<file path="src/rtl/memory_controller.sv">
// memory_controller
// -----------------------------------------------------------------------------
// Sequences one read or one write between the datapath MAR/MDR pair and a
// synchronous RAM with a ready/acknowledge handshake. The control unit issues
// one-cycle read_req / write_req pulses and waits for the done pulse.
//
// Optional feature: define MEMC_TIMEOUT_EN to abort a transaction when
// mem_ready does not arrive within TIMEOUT cycles (done and err pulse together).
// Without it the controller waits for mem_ready indefinitely and err stays 0.
//
// Ports:
//   clk        in   system clock, rising-edge active
//   clr        in   asynchronous active-low reset
//   read_req   in   one-cycle pulse: start a read
//   write_req  in   one-cycle pulse: start a write (a simultaneous read wins)
//   mar_addr   in   MAR output; low ADDR_W bits are the RAM word address
//   mdr_q      in   MDR output, used as write data
//   mem_rdata  in   RAM read data, valid with mem_ready during a read
//   mem_ready  in   RAM acknowledge
//   mem_addr   out  registered RAM address
//   mem_wdata  out  registered RAM write data
//   mem_rd     out  RAM read strobe
//   mem_wr     out  RAM write strobe
//   Mdatain    out  captured read word feeding the MDR input mux
//   mdr_read   out  MDR mux select (1 = Mdatain)
//   mdr_en     out  MDR load enable
//   busy       out  transaction in progress
//   done       out  one-cycle completion pulse
//   err        out  one-cycle timeout pulse
// -----------------------------------------------------------------------------
module memory_controller #(
    parameter int ADDR_W  = 9,
    parameter int DATA_W  = 32,
    parameter int TIMEOUT = 16
) (
    input  logic              clk,
    input  logic              clr,
    input  logic              read_req,
    input  logic              write_req,
    input  logic [31:0]       mar_addr,
    input  logic [DATA_W-1:0] mdr_q,
    input  logic [DATA_W-1:0] mem_rdata,
    input  logic              mem_ready,
    output logic [ADDR_W-1:0] mem_addr,
    output logic [DATA_W-1:0] mem_wdata,
    output logic              mem_rd,
    output logic              mem_wr,
    output logic [DATA_W-1:0] Mdatain,
    output logic              mdr_read,
    output logic              mdr_en,
    output logic              busy,
    output logic              done,
    output logic              err
);

    typedef enum logic [2:0] {
        S_IDLE    = 3'd0,
        S_RD_REQ  = 3'd1,
        S_RD_LOAD = 3'd2,
        S_WR_REQ  = 3'd3,
        S_DONE    = 3'd4
    } state_t;

    state_t              r_state;
    logic [ADDR_W-1:0]   r_mem_addr;
    logic [DATA_W-1:0]   r_mem_wdata;
    logic                r_mem_rd;
    logic                r_mem_wr;
    logic [DATA_W-1:0]   r_mdatain;
    logic                r_mdr_read;
    logic                r_mdr_en;
    logic                r_busy;
    logic                r_done;
    logic                r_err;

    // Upper MAR bits address nothing in this RAM.
    logic w_unused_mar_hi;
    assign w_unused_mar_hi = ^mar_addr[31:ADDR_W];

`ifdef MEMC_TIMEOUT_EN
    localparam int CNT_W = (TIMEOUT > 2) ? $clog2(TIMEOUT) : 1;
    logic [CNT_W-1:0] r_cnt;
    logic             w_terminal;
    // Terminal count: this is the last cycle the strobe may wait for mem_ready.
    assign w_terminal = (r_cnt == CNT_W'(TIMEOUT - 1));
`else
    localparam int UNUSED_TIMEOUT = TIMEOUT;
`endif

    // Transaction FSM; every output is a register updated here.
    always_ff @(posedge clk or negedge clr) begin
        if (!clr) begin
            r_state     <= S_IDLE;
            r_mem_addr  <= {ADDR_W{1'b0}};
            r_mem_wdata <= {DATA_W{1'b0}};
            r_mem_rd    <= 1'b0;
            r_mem_wr    <= 1'b0;
            r_mdatain   <= {DATA_W{1'b0}};
            r_mdr_read  <= 1'b0;
            r_mdr_en    <= 1'b0;
            r_busy      <= 1'b0;
            r_done      <= 1'b0;
            r_err       <= 1'b0;
`ifdef MEMC_TIMEOUT_EN
            r_cnt       <= {CNT_W{1'b0}};
`endif
        end else begin
            // done/err are pulses: only the transition into DONE raises them.
            r_done <= 1'b0;
            r_err  <= 1'b0;
            case (r_state)
                S_IDLE: begin
                    r_busy <= 1'b0;
`ifdef MEMC_TIMEOUT_EN
                    r_cnt  <= {CNT_W{1'b0}};
`endif
                    if (read_req) begin
                        // Read has priority; a simultaneous write is dropped.
                        r_mem_addr <= mar_addr[ADDR_W-1:0];
                        r_mem_rd   <= 1'b1;
                        r_busy     <= 1'b1;
                        r_state    <= S_RD_REQ;
                    end else if (write_req) begin
                        r_mem_addr  <= mar_addr[ADDR_W-1:0];
                        r_mem_wdata <= mdr_q;
                        r_mem_wr    <= 1'b1;
                        r_busy      <= 1'b1;
                        r_state     <= S_WR_REQ;
                    end else begin
                        r_state <= S_IDLE;
                    end
                end
                S_RD_REQ: begin
                    if (mem_ready) begin
                        r_mdatain  <= mem_rdata;
                        r_mem_rd   <= 1'b0;
                        r_mdr_read <= 1'b1;
                        r_mdr_en   <= 1'b1;
                        r_state    <= S_RD_LOAD;
`ifdef MEMC_TIMEOUT_EN
                    end else if (w_terminal) begin
                        // Abort: no MDR load, Mdatain keeps its old value.
                        r_mem_rd <= 1'b0;
                        r_done   <= 1'b1;
                        r_err    <= 1'b1;
                        r_state  <= S_DONE;
                    end else begin
                        r_cnt <= r_cnt + CNT_W'(1);
`else
                    end else begin
                        r_mem_rd <= 1'b1;
`endif
                    end
                end
                S_RD_LOAD: begin
                    // MDR captures Mdatain on this edge; select/enable drop now.
                    r_mdr_read <= 1'b0;
                    r_mdr_en   <= 1'b0;
                    r_done     <= 1'b1;
                    r_state    <= S_DONE;
                end
                S_WR_REQ: begin
                    if (mem_ready) begin
                        r_mem_wr <= 1'b0;
                        r_done   <= 1'b1;
                        r_state  <= S_DONE;
`ifdef MEMC_TIMEOUT_EN
                    end else if (w_terminal) begin
                        r_mem_wr <= 1'b0;
                        r_done   <= 1'b1;
                        r_err    <= 1'b1;
                        r_state  <= S_DONE;
                    end else begin
                        r_cnt <= r_cnt + CNT_W'(1);
`else
                    end else begin
                        r_mem_wr <= 1'b1;
`endif
                    end
                end
                S_DONE: begin
                    // Requests seen in this cycle are deliberately ignored.
                    r_busy  <= 1'b0;
                    r_state <= S_IDLE;
                end
                default: begin
                    r_mem_rd   <= 1'b0;
                    r_mem_wr   <= 1'b0;
                    r_mdr_read <= 1'b0;
                    r_mdr_en   <= 1'b0;
                    r_busy     <= 1'b0;
                    r_state    <= S_IDLE;
                end
            endcase
        end
    end

    assign mem_addr  = r_mem_addr;
    assign mem_wdata = r_mem_wdata;
    assign mem_rd    = r_mem_rd;
    assign mem_wr    = r_mem_wr;
    assign Mdatain   = r_mdatain;
    assign mdr_read  = r_mdr_read;
    assign mdr_en    = r_mdr_en;
    assign busy      = r_busy;
    assign done      = r_done;
    assign err       = r_err;

endmodule

</file>
<file path="config.mk">
export PLATFORM = ihp-sg13g2
export DESIGN_NAME = memory_controller
export DESIGN_NICKNAME = d
export VERILOG_FILES = /design/src/rtl/memory_controller.sv
export SDC_FILE = /design/constraint.sdc
export NUM_CORES = 1
export LEC_CHECK = 0
export ABC_AREA = 1
export BUFFER_PORTS_ARGS = -buffer_cell sg13g2_buf_2
export CAP_MARGIN = 30
export CORE_MARGIN = 17
export CORE_UTILIZATION = 25
export DETAILED_ROUTE_END_ITERATION = 8
export GPL_TIMING_DRIVEN = 0
export HOLD_SLACK_MARGIN = 0.05
export PLACE_DENSITY = 0.49
export SLEW_MARGIN = 40
export SYNTH_ARGS = -nofsm -noshare
export SYNTH_HDL_FRONTEND = slang
export SYNTH_SLANG_ARGS = --single-unit
export TNS_END_PERCENT = 1
</file>
<file path="constraint.sdc">
create_clock -name clk -period 1.17 [get_ports clk]
set_clock_uncertainty 0.1 [all_clocks]
set_input_delay 0.234 -clock clk [delete_from_list [all_inputs] [get_ports clk]]
set_output_delay 0.234 -clock clk [all_outputs]
set_load 0.01 [all_outputs]
</file>
-- Word-level counts from Yosys, hierarchy flattened
Index checks and enable logic that the tools add are counted.
- eq/ne operators: 9
- reductions and logical operators: 13
- bitwise logic cells: 4
- multiplexer cells: 20
- operators with widths (kind ; count):
    $mux W9 ; 2
    $pmux W3 S4 ; 1
    $reduce_or A3 Y1 ; 4
    $ne A2 B2 Y1 const B ; 5
    $reduce_and A2 Y1 ; 5
    $mux W1 ; 8
    $eq A3 B2 Y1 const B ; 2
    $mux W3 ; 2
    $pmux W1 S2 ; 3
    $pmux W1 S3 ; 2
    $reduce_and A3 Y1 ; 2
    $mux W2 ; 2
    $not A1 Y1 ; 4
    $eq A3 B1 Y1 const B ; 1
    $eq A3 B3 Y1 const B ; 1
    $logic_not A3 Y1 ; 1
    $reduce_bool A2 Y1 ; 1
- output and inout port bits: 80
- logic and storage cells: 55
- input bits: 101
- bits in registers: 81

-- Logic depth before layout (Yosys ltp)
Gate-level depths: netlist (run 1).
- depth after elaboration: 4
- mapped depth: 8
- gate-level depth less buffers: 6

-- Worst setup path before layout (run 1)
OpenSTA, ideal clock, no wires.
- kind: input -> register
- start point: input write_req
- end point: register r_mem_wdata[10], in the netlist mem_wdata[10]
- required time: 0.944 ns
- arrival time: 0.729 ns
- path slack: 0.215 ns
- cell stages on the path: 7
- buffers on the path: 3
- path through: inv_1 > nor2_1 > nand3_1 > buf_2 > buf_8 > buf_8 > o21ai_1
- word-level cells in the longest chain between the ends: 1
- RTL lines (item ; line ; RTL):
    from (decl) ; 39 ; input logic write_req,
    $reduce_and A3 Y1 (no line) ; - ;
    to (signal assigned) ; 95 ; r_mem_wdata <= {DATA_W{1'b0}};
    to (signal assigned) ; 125 ; r_mem_wdata <= mdr_q;
    to (decl) ; 66 ; logic [DATA_W-1:0] r_mem_wdata;
No other way between the ends.
A chain may end at the register's enable or synchronous reset.

-- Final worst setup path (run 1)
- start point: register r_state[2]
- end point: register r_mem_wdata[15], in the netlist mem_wdata[15]
- word-level cells in the longest chain between the ends: 2
- RTL lines (item ; line ; RTL):
    from (decl) ; 64 ; state_t r_state;
    from (signal assigned) ; 93 ; r_state <= S_IDLE;
    from (signal assigned) ; 122 ; r_state <= S_RD_REQ;
    from (signal assigned) ; 128 ; r_state <= S_WR_REQ;
    $logic_not A3 Y1 ; 111 ; case (r_state)
    $reduce_and A3 Y1 (no line) ; - ;
No other way between the ends.

==> results of run 1 <==
## cell families after synthesis
logic type | Yosys count
AO/OA/AOI/OAI | 77
AND/OR/NAND/NOR | 105
buffers and inverters | 100
other | 1
flip-flops | 81
## critical path: stages, from the launching register on
cell and delay, ps:
dfrbpq_2 200, nor2_2 110, nand3_1 90, buf_2 100, buf_8 80, buf_16 80, buf_8 70, buf_4 90
o21ai_1 90
## routing by layer
layer,vias up,wire length (um),GRT usage
Metal1,1768,-,-
Metal2,1365,8790,0.149
Metal3,14,6950,0.0956
Metal4,0,78,0
Metal5,-,0,0
## path summary, 6_finish.rpt
check / startpoint / endpoint / slack [ps] / depth (start not counted)
worst min-delay path: mem_ready / done$_DFF_PN0_ / 100 / 3
min in group asynchronous: clr / r_state[1]$_DFFE_PN0P_ / 170 / 2
worst max register to register: r_state[2]$_DFFE_PN0P_ / mem_wdata[15]$_DFFE_PN0P_ / 30 / 8
worst min register to register: Mdatain[1]$_DFFE_PN0P_ / Mdatain[1]$_DFFE_PN0P_ / 180 / 2
worst max-delay path: r_state[2]$_DFFE_PN0P_ / mem_wdata[15]$_DFFE_PN0P_ / 30 / 8
max in group asynchronous: clr / mem_wdata[14]$_DFFE_PN0P_ / 200 / 4
## cell usage in the layout, fill, tap and decap left out, types with 2 or more instances in the layout
cell           instances
nor2_1                 7
buf_1                 29
buf_2                162
dfrbpq_2               2
inv_1                 95
nor3_1                 2
dlygate4sd3_1         73
nand2_1               87
buf_4                  6
dfrbpq_1              79
nand3_1                5
buf_16                19
o21ai_1               76
buf_8                 17
## timing repair
item	in CTS	in global routing
setup buffers	2	9
pin swaps	3	6
hold endpoints to repair	73	0
endpoints found under the setup margin	70	62
hold buffers	73	0
gates resized for setup	31	17
## power by group through the flow
| stage | sequential [uW] | combinational, uW | clock [uW] |
|---|---|---|---|
| after floorplan | 6120 | 1110 | 0 |
| after global placement | 5910 | 2720 | 0 |
| after detailed placement | 5930 | 2860 | 0 |
| after CTS | 5930 | 3140 | 3100 |
| after global routing | 6010 | 3640 | 3230 |
| final | 5910 | 3270 | 3030 |
## layout make-up
type,count,area [sq um],area share
Buffer,19,318,0.0311
Clock buffer,17,749,0.0734
Clock inverter,15,81.6,0.00800
Inverter,81,443,0.0434
Multi-Input combinational cell,182,1480,0.145
Sequential cell,81,3970,0.389
Tie cell,1,7.26,0.000711
Timing Repair Buffer,270,3160,0.309
## through the flow
stage / cells / hold WS, ps / worst slack [ps] / setup TNS [ps] / power [uW]
after floorplan: 364 / 187 / 215 / 0 / 7240
after global placement: 520 / 178 / -493 / -37860 / 8630
after detailed placement: 550 / 181 / -358 / -19710 / 8780
after CTS: 657 / 81.1 / 1.84 / 0 / 12200
after global routing: 666 / 88.1 / -54.0 / -729 / 12900
final: 666 / 99.1 / 34.2 / 0 / 12200
## registers in the layout, indices dropped and copies added (netlist names)
name / count
done: 1
Mdatain: 32
mem_addr: 9
busy: 1
mem_wr: 1
mem_rd: 1
mdr_en: 1
r_state: 3
mem_wdata: 32
==> run summary, run 1 <==
Synthesized Nets: 465
CTS root buffer: buf_8
Commonest cells post-synth: nand2_1 (88), dfrbpq_1 (81), inv_1 (81)
Worst skew pair latency: 300 ps
Outcome: finished with violations
Antenna viol nets, final: 0
First-pass GRT wire length: 24,200 um
Post-synth top area share: 0.642
Post-DP HPWL: 12,200 um
Synthesized instance count: 364
Tot GR Track Use: 0.0597
Crit path max fanout: 8
Layout fillers: 1,513
IO Port Bufs: 156
Grt ovf: 0
Int Pwr: 9270 uW
Die W: 191 um
Layout net count: 754
PwrDens: 1200 mW/mm^2
Critical path arrival: 1210 ps
Tcrit/Tclk final: 0.971
Register area share after synthesis: 0.642
Clock buffer depth: 2
Failing checks: fanout limit
Cell Area, Synth: 0.00618 sq mm
Routability cong.: 0.580
Post-synthesis compound-gate area fraction: 0.113
Diodes inserted: 0
Clock Power Share: 0.248
Sw frac: 0.240
Routed vias: 3,147
Io pins: 181
H-Tree Depth: 4
Die Area: 0.0366 sq mm
Yosys warnings: 1
Routed wire length: 15,800 um
Crit path capture type: register
DR iter-0 viols: 142
Combinational Power Share: 0.268
Largest family of logic cells by synthesized area: simple AND/OR/NAND/NOR gates
Final routed DRC violation total: 0
Post-route cell area: 0.0102 sq mm
Share of post-route cells with drive strength above 1: 0.314
Slew margin rel.: 0.904
Final Hold Vio Count: 0
Synth Register Bits: 81
Max Fclk: 880 MHz
Worst-path clk slew: 30 ps
RSZ-0062 raised after global routing: true
Max_cap viols: 0
Core area: 0.0243 sq mm
Initial antenna violation count: 0
Cell taking the most area after synthesis: dfrbpq_1
Setup crit start kind: register
Largest net degree at the start of global routing: 17
Avg Cell Area, Syn: 17.0 sq um
Main synth FF type: dfrbpq_1
Most numerous cell in the Yosys netlist: nand2_1
CP required: 1240 ps
Rows: 41
Core Util, Final: 0.421
Tapcells: 0
Final setup vio count: 0
Via density: 4.73
Placement Cell Area: 0.00781 sq mm
Fin. max-slew vios: 0
Initial Utilization: 0.255
Hold WC Path Type: in -> reg
Max VDD drop: 8.74 mV
Worst-Margin Slew: 241 ps
Final Critical Period: 1140 ps
Leak: 0.962 uW
Setup CP Type: reg -> reg
Drt pass-1 iters: 4
Routed len/inst: 23.8 um
Clock sink count: 81
Count of different cell masters after synthesis: 16
Die Ht: 191 um
CTS Buf Count: 17
Vias in the first global route: 3,495
Synth top area cells: dfrbpq_1 (64%), o21ai_1 (11%), nand2_1 (10%)
CTS tree: built
Sw Pwr: 2930 uW
Area Growth Syn to Fin: 65.3%
Reg power frac: 0.484
Fraction of the mapped netlist area in simple logic gates: 0.127
Post-synthesis xor/xnor area fraction: 0
Post-synthesis mux area share: 0
Number of max-fanout violations in the final report: 1
(Power assumes the default switching activity.)
==> run 2, diff against run 1 <==
- RECOVER_POWER: default -> 25
==> run summary, run 2 (synthesis gave the netlist of run 1 again) <==
Tcrit/Tclk final: 0.971 (unchanged)
Combinational Power Share: 0.268 (about the same)
Core area: 0.0243 sq mm (unchanged)
Slew margin rel.: 0.904 (unchanged)
Crit. Startpoint: r_state[2]$_DFFE_PN0P_ (unchanged)
Layout fillers: 1,512 (was 1,513)
H-Tree Depth: 4 (unchanged)
RSZ-0062 raised after global routing: true (unchanged)
Int Pwr: 9270 uW (about the same)
Most common cell after layout, fill and taps aside: buf_2 (unchanged)
Rows: 41 (unchanged)
Crit path max fanout: 8 (unchanged)
Most frequent cells in the layout: buf_2 (161), inv_1 (95), nand2_1 (87) (was buf_2 (162), inv_1 (95), nand2_1 (87))
Routed Metal4 length: 78 um (unchanged)
Initial antenna violation count: 0 (unchanged)
Routed wire length: 15,800 um (about the same)
Max Fclk: 880 MHz (unchanged)
Failing checks: fanout limit (unchanged)
DR iter-0 viols: 143 (was 142)
Clock buffer depth: 2 (unchanged)
PwrDens: 1200 mW/mm^2 (about the same)
Die Area: 0.0366 sq mm (unchanged)
Io pins: 181 (unchanged)
Core Util, Final: 0.421 (about the same)
Number of max-fanout violations in the final report: 1 (unchanged)
Grt ovf: 0 (unchanged)
Layout net count: 754 (unchanged)
Setup CP Type: reg -> reg (unchanged)
Die W: 191 um (unchanged)
Final Hold Vio Count: 0 (unchanged)
Final Critical Period: 1140 ps (unchanged)
Reg power frac: 0.484 (about the same)
Largest net degree at the start of global routing: 17 (unchanged)
Diodes inserted: 0 (unchanged)
Tapcells: 0 (unchanged)
Post-route cell area: 0.0102 sq mm (about the same)
Clock Power Share: 0.248 (about the same)
IO Port Bufs: 156 (unchanged)
Routed vias: 3,146 (was 3,147)
Outcome: finished with violations (unchanged)
Initial Utilization: 0.255 (unchanged)
Critical path, cell by cell: nor2_2 > nand3_1 > buf_2 > buf_8 > buf_16 > buf_8 > buf_4 > o21ai_1 (unchanged)
Cell mode on critical path: buf_8 (unchanged)
Post-DP HPWL: 12,200 um (unchanged)
Fin. max-slew vios: 0 (unchanged)
Worst-path clk slew: 30 ps (about the same)
Routability cong.: 0.580 (unchanged)
Worst skew pair latency: 300 ps (about the same)
Placement Cell Area: 0.00781 sq mm (unchanged)
Leak: 0.962 uW (about the same)
CTS tree: built (unchanged)
Share of post-route cells with drive strength above 1: 0.312 (was 0.314)
R2R Path Start: r_state[2]$_DFFE_PN0P_ (unchanged)
Clock sink count: 81 (unchanged)
Metal3 Wirelength: 6950 um (about the same)
Critical path arrival: 1210 ps (about the same)
CTS root buffer: buf_8 (unchanged)
Vias in the first global route: 3,495 (unchanged)
CTS Buf Count: 17 (unchanged)
Crit path buffers/inverters: 5 (unchanged)
Drt pass-1 iters: 4 (unchanged)
Tot GR Track Use: 0.0597 (unchanged)
Final routed DRC violation total: 0 (unchanged)
Die Ht: 191 um (unchanged)
Setup crit start kind: register (unchanged)
Sw frac: 0.240 (about the same)
Crit-path max cell delay: 200 ps (about the same)
Max_cap viols: 0 (unchanged)
Final setup vio count: 0 (unchanged)
Worst-Margin Slew: 241 ps (about the same)
Kind of cell adding the most delay to the critical path: buffers and inverters (unchanged)
Hold WC Path Type: in -> reg (unchanged)
Crit path capture type: register (unchanged)
Worst slack, placed: -358 ps (unchanged)
Slack of the critical path: 34.2 ps (unchanged)
Routed len/inst: 23.8 um (about the same)
Area Growth Syn to Fin: 65.2% (was 65.3%)
Max VDD drop: 8.74 mV (unchanged)
First-pass GRT wire length: 24,200 um (unchanged)
Critical-path top delay cell: dfrbpq_2 (unchanged)
Routed Metal2 length: 8790 um (about the same)
Worst hold start: mem_ready (unchanged)
Via density: 4.72 (was 4.73)
Antenna viol nets, final: 0 (unchanged)
Sw Pwr: 2930 uW (about the same)
CP required: 1240 ps (about the same)
DR top layer: Metal4 (unchanged)
==> run 2: cell count changes in the layout (fill, tap and decap cells not counted) <==
| cell | delta |
|---|---|
| buf_1 | +1 |
| buf_2 | -1 |
==> run 2: metrics by stage <==
step	cells	TNS [ps]	hold WS, ps	total power [uW]
2_1_floorplan	364	0	187	7240
6_report	666	0	99.1	12200
5_1_grt	666	-729	88.1	12900
3_5_place_dp	550	-19710	181	8780
3_3_place_gp	520	-37860	178	8630
4_1_cts	657	0	81.1	12200
==> run 2: power groups by stage <==
| stage | registers [uW] | clock network, uW | logic [uW] |
|---|---|---|---|
| 2_1_floorplan | 6120 | 0 | 1110 |
| 3_3_place_gp | 5910 | 0 | 2720 |
| 3_5_place_dp | 5930 | 0 | 2860 |
| 4_1_cts | 5930 | 3100 | 3140 |
| 5_1_grt | 6010 | 3230 | 3640 |
| 6_report | 5910 | 3030 | 3270 |
==> run 2: worst paths after layout <==
kind                       slack, ps                        end  cells past startpoint
min reg2reg                      180     Mdatain[1]$_DFFE_PN0P_                      2
max in group asynchronous        180  mem_wdata[14]$_DFFE_PN0P_                      4
max reg2reg                       30  mem_wdata[15]$_DFFE_PN0P_                      8
min                              100             done$_DFF_PN0_                      3
min in group asynchronous        190     r_state[1]$_DFFE_PN0P_                      2
max                               30  mem_wdata[15]$_DFFE_PN0P_                      8
==> run 2: cell type report <==
class | count | area (sq um) | share of cell area
multi-input cells | 182 | 1480 | 0.145
repair buffers | 270 | 3150 | 0.309
clock buffers | 17 | 749 | 0.0734
plain buffers | 19 | 318 | 0.0311
flip-flops and latches | 81 | 3970 | 0.389
tie cells | 1 | 7.26 | 0.000711
inverters | 81 | 443 | 0.0434
clock inverters | 15 | 81.6 | 0.00800
==> run 2: worst register-to-register path, stage by stage, from the launching register on <==
cell and delay (ps):
dfrbpq_2 200, nor2_2 110, nand3_1 90, buf_2 100
buf_8 80, buf_16 80, buf_8 70, buf_4 90
o21ai_1 90
==> run 2: per-layer routing <==
metal	global-route usage	up-vias
Metal1	-	1768
Metal2	0.149	1364
Metal3	0.0956	14
Metal4	0	0
Metal5	0	-
==> run 2: repair_timing <==
action | CTS | global route
setup buffers | 2 | 9
endpoints found under the setup margin | 70 | 62
hold buffers | 73 | 0
endpoints found under the hold margin | 73 | 0
gates resized for setup | 31 | 17
cloned | 0 | 0
pin swaps | 3 | 6
